===== config.mk =====
export PLATFORM = asap7
export DESIGN_NAME = cpu_reg_arbiter_flat
export DESIGN_NICKNAME = d
export VERILOG_FILES = /design/src/rtl/cpu_reg_arbiter_if.sv /design/src/rtl/cpu_reg_arbiter.sv /design/src/flat_wrapper.sv
export SDC_FILE = /design/constraint.sdc
export NUM_CORES = 1
export LEC_CHECK = 0
export ABC_AREA = 1
export BUFFER_PORTS_ARGS = -buffer_cell BUFx2_ASAP7_75t_R
export CORE_UTILIZATION = 53
export CORNER = WC
export DETAILED_ROUTE_END_ITERATION = 7
export PLACE_DENSITY = 0.82
export SYNTH_ARGS = -nofsm -noshare
export SYNTH_HDL_FRONTEND = slang
export SYNTH_SLANG_ARGS = --single-unit

===== constraint.sdc =====
# times in ps, capacitances in fF
create_clock -name clk -period 360 [get_ports clk]
set_clock_uncertainty 5 [all_clocks]
set_input_delay 36 -clock clk [delete_from_list [all_inputs] [get_ports clk]]
set_output_delay 36 -clock clk [all_outputs]
set_load 1 [all_outputs]

===== src/rtl/cpu_reg_arbiter_if.sv =====
// Requester-side and register-port signals of the CPU register arbiter.
// Handshake: a requester holds req[i] and its fields until it sees gnt[i]; gnt and done are one-cycle pulses.
interface cpu_reg_arbiter_if #(
  parameter int AW = 8,
  parameter int DW = 8
);
  logic [1:0]    req;
  logic [1:0]    req_rw;
  logic [AW-1:0] req_addr0;
  logic [AW-1:0] req_addr1;
  logic [DW-1:0] req_wdata0;
  logic [DW-1:0] req_wdata1;
  logic [1:0]    gnt;
  logic [1:0]    done;
  logic [DW-1:0] rdata;
  logic          busy;
  logic [AW-1:0] bus_addr;
  logic          bus_rw;
  logic [DW-1:0] bus_wdata;
  logic [DW-1:0] bus_rdata;

  modport master (
    output req, req_rw, req_addr0, req_addr1, req_wdata0, req_wdata1, bus_rdata,
    input  gnt, done, rdata, busy, bus_addr, bus_rw, bus_wdata
  );

  modport slave (
    input  req, req_rw, req_addr0, req_addr1, req_wdata0, req_wdata1, bus_rdata,
    output gnt, done, rdata, busy, bus_addr, bus_rw, bus_wdata
  );
endinterface


===== src/rtl/cpu_reg_arbiter.sv =====
// Round-robin arbiter sharing one CPU register port between two single-transaction requesters.
// All port-side outputs are registered; read data returns after RD_LAT cycles of wait.
module cpu_reg_arbiter #(
  parameter int AW     = 8,
  parameter int DW     = 8,
  parameter int RD_LAT = 1
) (
  input  logic             clk,
  input  logic             rst_n,
  cpu_reg_arbiter_if.slave bus,
  output logic [1:0]       dbg_state_o
);
  typedef enum logic [1:0] {
    IDLE   = 2'd0,
    ISSUE  = 2'd1,
    RDWAIT = 2'd2
  } state_e;

  localparam int CW = 3;

  state_e        state_q, state_d;
  logic          ptr_q, ptr_d;
  logic          owner_q, owner_d;
  logic [CW-1:0] cnt_q, cnt_d;
  logic [1:0]    gnt_q, gnt_d;
  logic [1:0]    done_q, done_d;
  logic [AW-1:0] addr_q, addr_d;
  logic          rw_q, rw_d;
  logic [DW-1:0] wdata_q, wdata_d;
  logic [DW-1:0] rdata_q, rdata_d;
  logic          win;

  always_comb begin
    state_d = state_q;
    ptr_d   = ptr_q;
    owner_d = owner_q;
    cnt_d   = cnt_q;
    gnt_d   = 2'b00;
    done_d  = 2'b00;
    addr_d  = addr_q;
    rw_d    = 1'b0;
    wdata_d = wdata_q;
    rdata_d = rdata_q;
    win     = 1'b0;
    case (state_q)
      IDLE: begin
        if (bus.req != 2'b00) begin
          // Contention goes to the pointer; a lone requester always wins.
          win        = (bus.req == 2'b11) ? ptr_q : bus.req[1];
          gnt_d[win] = 1'b1;
          owner_d    = win;
          ptr_d      = ~win;
          addr_d     = win ? bus.req_addr1 : bus.req_addr0;
          wdata_d    = win ? bus.req_wdata1 : bus.req_wdata0;
          rw_d       = bus.req_rw[win];
          state_d    = ISSUE;
        end
      end
      ISSUE: begin
        if (rw_q) begin
          done_d[owner_q] = 1'b1;
          state_d         = IDLE;
        end else begin
          cnt_d   = CW'(RD_LAT);
          state_d = RDWAIT;
        end
      end
      RDWAIT: begin
        if (cnt_q == CW'(1)) begin
          rdata_d         = bus.bus_rdata;
          done_d[owner_q] = 1'b1;
          state_d         = IDLE;
        end else begin
          cnt_d = cnt_q - CW'(1);
        end
      end
      default: state_d = IDLE;
    endcase
  end

  always_ff @(posedge clk or negedge rst_n) begin
    if (!rst_n) begin
      state_q <= IDLE;
      ptr_q   <= 1'b0;
      owner_q <= 1'b0;
      cnt_q   <= '0;
      gnt_q   <= 2'b00;
      done_q  <= 2'b00;
      addr_q  <= '0;
      rw_q    <= 1'b0;
      wdata_q <= '0;
      rdata_q <= '0;
    end else begin
      state_q <= state_d;
      ptr_q   <= ptr_d;
      owner_q <= owner_d;
      cnt_q   <= cnt_d;
      gnt_q   <= gnt_d;
      done_q  <= done_d;
      addr_q  <= addr_d;
      rw_q    <= rw_d;
      wdata_q <= wdata_d;
      rdata_q <= rdata_d;
    end
  end

  assign bus.gnt       = gnt_q;
  assign bus.done      = done_q;
  assign bus.rdata     = rdata_q;
  assign bus.busy      = (state_q != IDLE);
  assign bus.bus_addr  = addr_q;
  assign bus.bus_rw    = rw_q;
  assign bus.bus_wdata = wdata_q;
  assign dbg_state_o   = state_q;
endmodule


===== src/flat_wrapper.sv =====
// flat-port wrapper written by rule: the top's interface ports become plain ports
module cpu_reg_arbiter_flat 
#(
  parameter int AW     = 8,
  parameter int DW     = 8,
  parameter int RD_LAT = 1
)
  (clk, rst_n, dbg_state_o, bus_req, bus_req_rw, bus_req_addr0, bus_req_addr1, bus_req_wdata0, bus_req_wdata1, bus_bus_rdata, bus_gnt, bus_done, bus_rdata, bus_busy, bus_bus_addr, bus_bus_rw, bus_bus_wdata);
  cpu_reg_arbiter_if #(.AW(AW), .DW(DW)) bus_i ();
  input  logic clk;
  input  logic rst_n;
  output logic [1:0] dbg_state_o;
  input wire logic [$bits(bus_i.req)-1:0] bus_req;
  input wire logic [$bits(bus_i.req_rw)-1:0] bus_req_rw;
  input wire logic [$bits(bus_i.req_addr0)-1:0] bus_req_addr0;
  input wire logic [$bits(bus_i.req_addr1)-1:0] bus_req_addr1;
  input wire logic [$bits(bus_i.req_wdata0)-1:0] bus_req_wdata0;
  input wire logic [$bits(bus_i.req_wdata1)-1:0] bus_req_wdata1;
  input wire logic [$bits(bus_i.bus_rdata)-1:0] bus_bus_rdata;
  output wire logic [$bits(bus_i.gnt)-1:0] bus_gnt;
  output wire logic [$bits(bus_i.done)-1:0] bus_done;
  output wire logic [$bits(bus_i.rdata)-1:0] bus_rdata;
  output wire logic [$bits(bus_i.busy)-1:0] bus_busy;
  output wire logic [$bits(bus_i.bus_addr)-1:0] bus_bus_addr;
  output wire logic [$bits(bus_i.bus_rw)-1:0] bus_bus_rw;
  output wire logic [$bits(bus_i.bus_wdata)-1:0] bus_bus_wdata;
  assign bus_i.req = bus_req;
  assign bus_i.req_rw = bus_req_rw;
  assign bus_i.req_addr0 = bus_req_addr0;
  assign bus_i.req_addr1 = bus_req_addr1;
  assign bus_i.req_wdata0 = bus_req_wdata0;
  assign bus_i.req_wdata1 = bus_req_wdata1;
  assign bus_i.bus_rdata = bus_bus_rdata;
  assign bus_gnt = bus_i.gnt;
  assign bus_done = bus_i.done;
  assign bus_rdata = bus_i.rdata;
  assign bus_busy = bus_i.busy;
  assign bus_bus_addr = bus_i.bus_addr;
  assign bus_bus_rw = bus_i.bus_rw;
  assign bus_bus_wdata = bus_i.bus_wdata;
  cpu_reg_arbiter #(.AW(AW), .DW(DW), .RD_LAT(RD_LAT)) u_core (.clk(clk), .rst_n(rst_n), .bus(bus_i), .dbg_state_o(dbg_state_o));
endmodule

==> results of run 1 <==
==> worst min path at each step <==
stage                     slack [ps]             start                     end
after detailed placement          64  bus_bus_rdata[4]     u_core.bus.rdata[4]
after global placement            63  bus_bus_rdata[1]     u_core.bus.rdata[1]
after floorplan                    3             rst_n  u_core.bus.bus_addr[0]
final                            0.9  bus_req_addr1[4]  u_core.bus.bus_addr[4]
after CTS                        0.6  bus_req_addr1[4]  u_core.bus.bus_addr[4]
after global routing             0.9  bus_req_addr1[4]  u_core.bus.bus_addr[4]
==> power by group <==
part           internal [mW]  switching (mW)
Combinational          0.121           0.173
Sequential             0.150          0.0184
Clock                 0.0309          0.0324
==> state kept, by name, summed over array words and instances, names as in the netlist <==
register	count
u_core.bus.bus_addr	8
u_core.bus.bus_rw	1
u_core.bus.bus_wdata	8
u_core.bus.done	2
u_core.bus.gnt	2
u_core.bus.rdata	8
u_core.cnt_q	3
u_core.dbg_state_o	2
u_core.owner_q	1
u_core.ptr_q	1
==> per-layer routing <==
metal  routed length [um]  vias up  track usage
M1                      -     1091            -
M2                    231     1398        0.184
M3                    344      177        0.194
M4                     83       47       0.0368
M5                     43        0       0.0371
M6                      0        0            0
M7                      0        -            0
==> cells in the mapped netlist <==
master	count	area share
NAND2x1	55	0.14
NAND2x2	2	0.0088
AND2x2	1	0.0026
DFFASRHQNx1	36	0.41
AOI21x1	20	0.070
OAI21x1	29	0.10
INVx1	79	0.10
XOR2x2	1	0.0048
OA21x2	1	0.0031
AND3x1	1	0.0026
AOI211x1	16	0.084
BUFx6f	2	0.0088
AO21x1	1	0.0026
NAND3x1	2	0.0097
INVx2	1	0.0018
TIEHIx1	1	0.0013
NOR2x1	3	0.0079
BUFx3	7	0.018
INVx3	2	0.0044
BUFx2	3	0.0066
==> through the flow <==
stage          hold WS [ps]  power, mW  std cells  setup slack (ps)
6_report              0.867      0.526        496              13.7
3_5_place_dp           63.6      0.451        433              14.9
2_1_floorplan          2.75      0.378        298              9.85
3_3_place_gp           63.1      0.446        433              23.7
4_1_cts               0.644      0.523        490              7.58
5_1_grt               0.940      0.550        496              2.02
==> critical path, cell delays in order (launching register included) <==
cell	delay, ps
DFFASRHQNx1	123
NAND2x2	24
AOI21x1	40
BUFx3	54
OAI21x1	22
BUFx2	33
NAND2x1	15
==> repair_timing <==
item,CTS,global route
resized for setup,0,2
hold buffers,49,1
setup endpoints to repair,0,19
endpoints found under the hold margin,61,1
setup buffers,0,5
==> cells by family (layout without fill, tap and decap cells) <==
family | after synthesis | after routing | synth area share
XOR/XNOR | 1 | 1 | 0.00483
AND/OR/NAND/NOR | 64 | 64 | 0.177
AO/OA/AOI/OAI | 67 | 67 | 0.262
flip-flops | 36 | 36 | 0.411
buffers and inverters | 94 | 234 | 0.144
other | 1 | 36 | 0.00132
==> cell type report <==
class / count / area [sq um] / share of cell area
Tie cell: 36 / 1.57 / 0.0336
Sequential cell: 36 / 13.6 / 0.291
Timing Repair Buffer: 144 / 10.7 / 0.229
Tap cell: 58 / 1.69 / 0.0361
Multi-Input combinational cell: 132 / 14.7 / 0.314
Inverter: 82 / 3.66 / 0.0780
Clock inverter: 1 / 0.102 / 0.00218
Clock buffer: 7 / 0.773 / 0.0165
==> run summary, run 1 <==
Outcome -> completed
Lkg Pwr -> 413 nW
Share of layout cells above drive strength 1 -> 0.365
Routability Congestion -> 0.516
CTS Buf Count -> 5
Fillers -> 338
Most frequent cells in the layout -> BUFx2 (144), INVx1 (79), NAND2x1 (55), DFFASRHQNx1 (36), TIEHIx1 (36)
Synth Instances -> 263
Tot GR Track Use -> 0.0924
IO Port Bufs -> 77
Seq cells post-synth -> 36
RSZ-0062 raised after global routing -> no
Gr ovfl total -> 0
Final setup fails -> 0
Diode count -> 0
Final Hold Fails -> 0
Worst r2r src -> u_core.dbg_state_o[1]
TritonCTS clock tree -> done
Syn-to-layout area delta -> 41.2%
CTS sink count -> 36
Ports -> 78
Initial Util -> 0.538
Worst-path clk slew -> 54 ps
Synthesized area -> 33.2 sq um
Worst Setup EP -> u_core.bus.bus_addr[2]
CTS H-tree depth -> 2
DP Area -> 41.9 sq um
First-pass GRT wire length -> 1190 um
Ys Warns -> 1
Util after Layout -> 0.760
Most common cell after layout, fill and taps aside -> BUFx2
Die W -> 9.91 um
Worst Path Required -> 405 ps
Register area share after synthesis -> 0.411
DR WL/cell -> 1.42 um
CP Launch Type -> flop
Tightest Pin Transition -> 246 ps
Peak supply drop -> 3.72 mV
Chip Height -> 9.91 um
Critical Path Sink Type -> flop
Residual DRC count -> 0
Core area -> 61.7 sq um
Worst-Skew Late Latency -> 78 ps
Worst reg-to-reg setup slack -> 14 ps
Post-Syn Area per Cell -> 0.126 sq um
Via count -> 2713
Estimated wirelength of the detail-placed design -> 498 um
Vias in the first global route -> 2766
Crit share post-route -> 0.962
# nets final -> 483
Pwr/cell area -> 11200 mW/mm^2
Cell Rows -> 29
Critical Path Start -> u_core.dbg_state_o[1]
Antenna viol nets, final -> 0
Crit-path max FO -> 7
Max Slew Vio Count -> 0
Relative slew slack -> 0.231
Max-Cap Viols -> 0
Peak Freq -> 2.89 GHz
Avg Vias per Cell -> 5.47
Reg2reg end -> u_core.bus.bus_addr[2]
Path depth of the worst reg2reg path -> 6
Hold Path Stages -> 5
First-pass iteration count of the detailed router -> 4
Tmin final -> 346 ps
Design area -> 46.9 sq um
Arrival @ worst endpoint -> 392 ps
Largest net degree at the start of global routing -> 37
Worst Hold Class -> in2reg
Worst setup path category -> reg2reg
Max Buffers Root-to-Sink -> 2
Drt first-iter violations -> 52
Clock Tree Root -> BUFx2
Setup TNS -> 0 ps
Synth cell types -> 20
Total wire length -> 702 um
Die area -> 98.3 sq um
Note: power is estimated with default switching activity, not from simulation.
==> run 2, diff against run 1 <==
Settings changed: CORE_ASPECT_RATIO set to 0.9.
==> run 2 against run 1 <==
  * Global-route usage rose by 0.083 points
  * Clock power decreased by 15%
  * Fmax is 2.0% lower
  * Sequential power barely moved
  * Clock-buffer cell count unchanged
  * Worst hold slack better by 2.3 ps
  * Utilization is 0.11 points higher
  * Register-to-register slack worse by 7 ps
  * Non-clock buffer count shrank 5
  * Highest routed layer unchanged
  * Sequential cell count stayed put
  * Worst setup slack worse by 6.9 ps
  * Sequential share of layout area rose by 0.49 points
==> run summary, run 2 (synthesized netlist as in run 1, its figures left out) <==
Tmin final -> 353 ps (+6.89 ps)
Worst r2r src -> u_core.cnt_q[1]
First-pass GRT wire length -> 1180 um (-0.17%)
M3 Usage GRT -> 0.210 (+0.0161)
Worst reg-to-reg setup slack -> 7 ps (-7 ps)
Worst Path Required -> 404 ps (about the same)
Final Hold Fails -> 0 (unchanged)
Hold Path Stages -> 5 (unchanged)
Reg2reg end -> u_core.bus.rdata[7]
IO Port Bufs -> 77 (unchanged)
M4 wire length -> 66 um (-20%)
Estimated wirelength of the detail-placed design -> 502 um (+0.84%)
Arrival @ worst endpoint -> 397 ps (+6 ps)
Most common cell after layout, fill and taps aside -> BUFx2
DR WL/cell -> 1.42 um (+0.25%)
Avg Vias per Cell -> 5.49 (+0.35%)
Antenna viol nets, final -> 0 (unchanged)
# nets final -> 478 (-1.0%)
Multi-input logic area -> 14.7 sq um (unchanged)
Tightest Pin Transition -> 239 ps (-6.62 ps)
Hold EP -> u_core.bus.bus_wdata[2]
Syn-to-layout area delta -> 38.9%
Slack of the critical path -> 6.81 ps (-6.89 ps)
Register area -> 13.6 sq um (unchanged)
Busiest grt layer -> M3
RSZ-0062 raised after global routing -> yes
Ports -> 78 (unchanged)
Worst-Skew Late Latency -> 78 ps (about the same)
Share of layout cells above drive strength 1 -> 0.358 (-0.00733)
Via count -> 2673 (-1.5%)
Max-Cap Viols -> 0 (unchanged)
Die W -> 10.3 um (+4.3%)
Lkg Pwr -> 399 nW (-3.4%)
Most frequent cells in the layout -> BUFx2 (143), INVx1 (79), NAND2x1 (55), DFFASRHQNx1 (36), TIEHIx1 (36)
Final setup fails -> 0 (unchanged)
Worst hold start -> bus_req_wdata1[2]
Total wire length -> 691 um (-1.6%)
Relative slew slack -> 0.252 (+0.0207)
Pwr/cell area -> 11100 mW/mm^2 (-1.4%)
WL M3 -> 355 um (+3.2%)
CTS Buf Count -> 5 (unchanged)
Worst-path clk slew -> 54 ps (about the same)
Placement Setup Slack -> 12.2 ps (-2.73 ps)
Chip Height -> 9.51 um (-4.1%)
Gr ovfl total -> 0 (unchanged)
Peak Freq -> 2.83 GHz (-2.0%)
Crit-path max FO -> 14 (+7)
Worst Hold Class -> in2reg
First-pass iteration count of the detailed router -> 3 (-1)
Initial Util -> 0.548 (+0.00983)
Residual DRC count -> 0 (unchanged)
Max Slew Vio Count -> 0 (unchanged)
Critical Path Sink Type -> flop
Drt first-iter violations -> 60 (+15%)
Vias in the first global route -> 2783 (+0.61%)
Total chip power -> 0.510 mW (-3.1%)
Cell Rows -> 27 (-6.9%)
Clock Tree Root -> BUFx2
Diode count -> 0 (unchanged)
Peak supply drop -> 4.14 mV (+11%)
Routability Congestion -> 0.549 (+6.5%)
M2 Track Usage GR -> 0.174 (-0.0104)
Tot GR Track Use -> 0.0932 (+0.000833)
Max Buffers Root-to-Sink -> 2 (unchanged)
Wl on M2 -> 230 um (-0.43%)
TritonCTS clock tree -> done
Crit share post-route -> 0.981 (+0.0191)
Path depth of the worst reg2reg path -> 5 (-1)
M4 usage -> 0.0356 (-0.00122)
CTS H-tree depth -> 2 (unchanged)
Fillers -> 316 (-6.5%)
Outcome -> completed
CTS sink count -> 36 (unchanged)
CP Launch Type -> flop
Die area -> 98.3 sq um (about the same)
Largest net degree at the start of global routing -> 37 (unchanged)
Core area -> 60.6 sq um (-1.8%)
Worst setup path category -> reg2reg
[run 2: cell types whose count changed in the layout (fill, tap and decap cells not counted)]
cell	previous run	this run
BUFx10	2	1
BUFx2	144	143
BUFx3	2	1
BUFx4f	1	0
BUFx6f	2	1
INVx3	2	3
INVx5	1	0
[run 2: where the power goes]
part	switching (mW)	total, mW	internal (mW)
clock network	0.0309	0.0541	0.0233
logic	0.170	0.287	0.116
registers	0.0197	0.170	0.150
total	0.221	0.510	0.289
[run 2: worst max path at each step]
| stage | slack (ps) | end | startpoint | cells after the start |
|---|---|---|---|---|
| 2_1_floorplan | 10 | u_core.bus.bus_addr[6] | u_core.dbg_state_o[0] | 6 |
| 3_3_place_gp | 25 | u_core.bus.done[1] | u_core.cnt_q[1] | 5 |
| 3_5_place_dp | 12 | u_core.bus.rdata[1] | u_core.cnt_q[1] | 5 |
| 4_1_cts | 4 | u_core.bus.rdata[1] | u_core.cnt_q[1] | 5 |
| 5_1_grt | -1 | u_core.bus.rdata[7] | u_core.cnt_q[1] | 5 |
| 6_report | 7 | u_core.bus.rdata[7] | u_core.cnt_q[1] | 5 |
[run 2: critical path: stages (launching register included)]
cell and delay [ps]:
DFFASRHQNx1 119, NAND2x1 48, NOR2x1 35, NAND2x2 63
NAND2x1 31, OAI21x1 18
[run 2: layout make-up]
| type | instances | share of cell area |
|---|---|---|
| Clock buffer | 7 | 0.0139 |
| Clock inverter | 1 | 0.00158 |
| Inverter | 82 | 0.0794 |
| Multi-Input combinational cell | 132 | 0.319 |
| Sequential cell | 36 | 0.296 |
| Tap cell | 54 | 0.0341 |
| Tie cell | 36 | 0.0341 |
| Timing Repair Buffer | 139 | 0.222 |
[run 2: routing by layer]
layer | share of wire | vias up
M7 | 0 | -
M6 | 0 | 0
M5 | 0.056 | 0
M4 | 0.096 | 47
M3 | 0.51 | 169
M2 | 0.33 | 1376
M1 | - | 1081
[run 2: per-stage QoR]
step	hold WS [ps]	cell area, sq um	TNS [ps]	util	instances
after floorplan	2.75	34.7	0	-	298
after global placement	62.5	41.8	0	0.689	430
after detailed placement	63.6	41.8	0	0.689	430
after CTS	0.257	45.7	0	0.754	482
after global routing	2.09	46.1	-0.985	0.761	487
final	3.16	46.1	0	0.761	487
[run 2: what timing repair did]
action	in CTS	in global routing
resized for setup	0	2
endpoints found under the hold margin	60	2
endpoints found under the setup margin	0	17
setup buffers	0	3
hold buffers	44	2
==> run 3, diff against run 2 <==
Settings changed: GPL_TIMING_DRIVEN set to 0.
==> run 3 against run 2 <==
  * Die area stayed put
  * Via count is 2.1% lower
  * Cell area is 0.41% higher
  * Power is 0.22% higher
  * Register-to-register slack hardly changed
  * Critical path depth stayed put
  * Worst hold slack better by 0.44 ps
  * Sequential power hardly changed
  * Clock power hardly changed
==> run summary, run 3 (synthesized netlist as in run 1, its figures left out) <==
Max layer used -> M5
Clock Tree Root -> BUFx2
Antenna viol nets, final -> 0 (unchanged)
Register area -> 13.6 sq um (unchanged)
Max Slew Vio Count -> 0 (unchanged)
Share of layout cells above drive strength 1 -> 0.361 (+0.00314)
# nets final -> 477 (-0.21%)
Critical Path Start -> u_core.dbg_state_o[0]
Cell Rows -> 27 (unchanged)
Crit-path max FO -> 10 (-4)
Most common cell after layout, fill and taps aside -> BUFx2
Pwr/cell area -> 11000 mW/mm^2 (-0.19%)
Arrival @ worst endpoint -> 400 ps (+2 ps)
Worst Setup EP -> u_core.bus.bus_addr[2]
Worst setup path category -> reg2reg
Syn-to-layout area delta -> 39.5%
CTS H-tree depth -> 2 (unchanged)
First-pass GRT wire length -> 1150 um (-2.7%)
Diode count -> 0 (unchanged)
Drt first-iter violations -> 25 (-58%)
Peak supply drop -> 3.33 mV (-20%)
Total chip power -> 0.511 mW (+0.22%)
M4 wire length -> 61 um (-7.6%)
Max-Cap Viols -> 0 (unchanged)
Outcome -> completed
Max Buffers Root-to-Sink -> 2 (unchanged)
Vias in the first global route -> 2623 (-5.7%)
Combinational share of power -> 0.563 (about the same)
Avg Vias per Cell -> 5.38 (-1.9%)
Estimated wirelength of the detail-placed design -> 486 um (-3.1%)
TritonCTS clock tree -> done
RSZ-0062 raised after global routing -> yes
First-pass iteration count of the detailed router -> 2 (-1)
Residual DRC count -> 0 (unchanged)
Total wire length -> 695 um (+0.58%)
Tot GR Track Use -> 0.0906 (-0.00263)
WL M3 -> 347 um (-2.3%)
Most frequent cells in the layout -> BUFx2 (136), INVx1 (79), NAND2x1 (54), DFFASRHQNx1 (36), TIEHIx1 (36)
Gr ovfl total -> 0 (unchanged)
Ports -> 78 (unchanged)
Fillers -> 312 (-1.3%)
CTS Buf Count -> 5 (unchanged)
Core area -> 60.6 sq um (unchanged)
Clock group share of total power -> 0.106 (about the same)
Worst reg-to-reg setup slack -> 6 ps (about the same)
Worst r2r src -> u_core.dbg_state_o[0]
Wl on M2 -> 240 um (+4.3%)
Final Hold Fails -> 0 (unchanged)
Via count -> 2616 (-2.1%)
Chip Height -> 9.51 um (unchanged)
IO Port Bufs -> 75 (-2.6%)
CTS sink count -> 36 (unchanged)
Seq pwr share -> 0.331 (about the same)
Worst-Skew Late Latency -> 77 ps (about the same)
Worst Path Required -> 406 ps (+2 ps)
CP Launch Type -> flop
Routability Congestion -> 0.529 (-3.7%)
Final setup fails -> 0 (unchanged)
Post-Layout Cell Count -> 486 (-0.21%)
P_sw -> 0.222 mW (+0.40%)
Switching part of the total -> 0.434 (+0.000779)
Worst Hold Class -> in2reg
Die W -> 10.3 um (unchanged)
WHS -> 3.59 ps (+0.435 ps)
Crit share post-route -> 0.982 (+0.00140)
Placed Cells -> 427 (-0.70%)
Initial Util -> 0.548 (unchanged)
DR WL/cell -> 1.43 um (+0.79%)
Lkg Pwr -> 402 nW (+0.74%)
Peak Freq -> 2.83 GHz (-0.14%)
Critical Path Sink Type -> flop
Tightest Pin Transition -> 245 ps (+5.35 ps)
Largest net degree at the start of global routing -> 37 (unchanged)
Worst-path clk slew -> 49 ps (-5 ps)
Reg2reg end -> u_core.bus.bus_addr[2]
Internal power -> 0.289 mW (about the same)
Path depth of the worst reg2reg path -> 5 (unchanged)
Multi-input logic area -> 14.8 sq um (+0.79%)
Relative slew slack -> 0.235 (-0.0167)
Setup TNS -> 0 ps (unchanged)
Die area -> 98.3 sq um (unchanged)
Tmin final -> 354 ps (+0.505 ps)
-- run 3: cell types whose count changed in the layout (fill, tap and decap cells not counted), sizes merged --
cell  delta
BUF      -1
-- run 3: what timing repair did --
item | CTS | global route
endpoints found under the setup margin | 22 | 4
cloned | 0 | 0
hold buffers | 44 | 6
resized for setup | 2 | 0
hold endpoints to repair | 60 | 4
setup buffers | 2 | 0
pin swaps | 0 | 0
-- run 3: how the worst min path moves through the flow --
stage | slack, ps | end | from | depth (start not counted)
2_1_floorplan | 3 | u_core.bus.bus_addr[0] | rst_n | 0
3_3_place_gp | 63 | u_core.bus.rdata[4] | bus_bus_rdata[4] | 3
3_5_place_dp | 63 | u_core.bus.rdata[4] | bus_bus_rdata[4] | 3
4_1_cts | 0.007 | u_core.bus.bus_addr[4] | bus_req_addr1[4] | 5
5_1_grt | 3 | u_core.bus.bus_addr[0] | bus_req_addr1[0] | 5
6_report | 4 | u_core.bus.bus_addr[0] | bus_req_addr1[0] | 5
-- run 3: critical path, stage by stage, from the launching register on --
cell and delay [ps]:
DFFASRHQNx1 122, NAND2x2 27, AOI21x1 50, BUFx3 71, OAI21x1 30, NAND2x1 21
-- run 3: stage by stage --
step | util | area (sq um) | setup WS [ps]
CTS | 0.757 | 45.9 | 6.83
detailed placement | 0.689 | 41.8 | -20.7
finish | 0.764 | 46.3 | 6.31
global route | 0.764 | 46.3 | -5.12
global placement | 0.689 | 41.8 | -13.2
floorplan | - | 34.7 | 9.85
-- run 3: per-layer routing --
layer | up-vias | track usage
M1 | 1079 | -
M2 | 1351 | 0.178
M3 | 140 | 0.190
M4 | 46 | 0.0352
M5 | 0 | 0.0402
M6 | 0 | 0
M7 | - | 0
-- run 3: area by class of cell --
class,count,share of cell area
Multi-Input combinational cell,132,0.321
Sequential cell,36,0.295
Timing Repair Buffer,127,0.200
Inverter,82,0.0790
Tap cell,54,0.0340
Tie cell,36,0.0340
Buffer,11,0.0224
Clock buffer,7,0.0139
Clock inverter,1,0.00157
-- run 3: power by group through the flow --
stage | Combinational (mW) | Clock, mW | Sequential, mW
after floorplan | 0.207 | 0 | 0.171
after global placement | 0.274 | 0 | 0.172
after detailed placement | 0.277 | 0 | 0.173
after CTS | 0.289 | 0.0552 | 0.169
after global routing | 0.306 | 0.0579 | 0.172
final | 0.288 | 0.0543 | 0.169
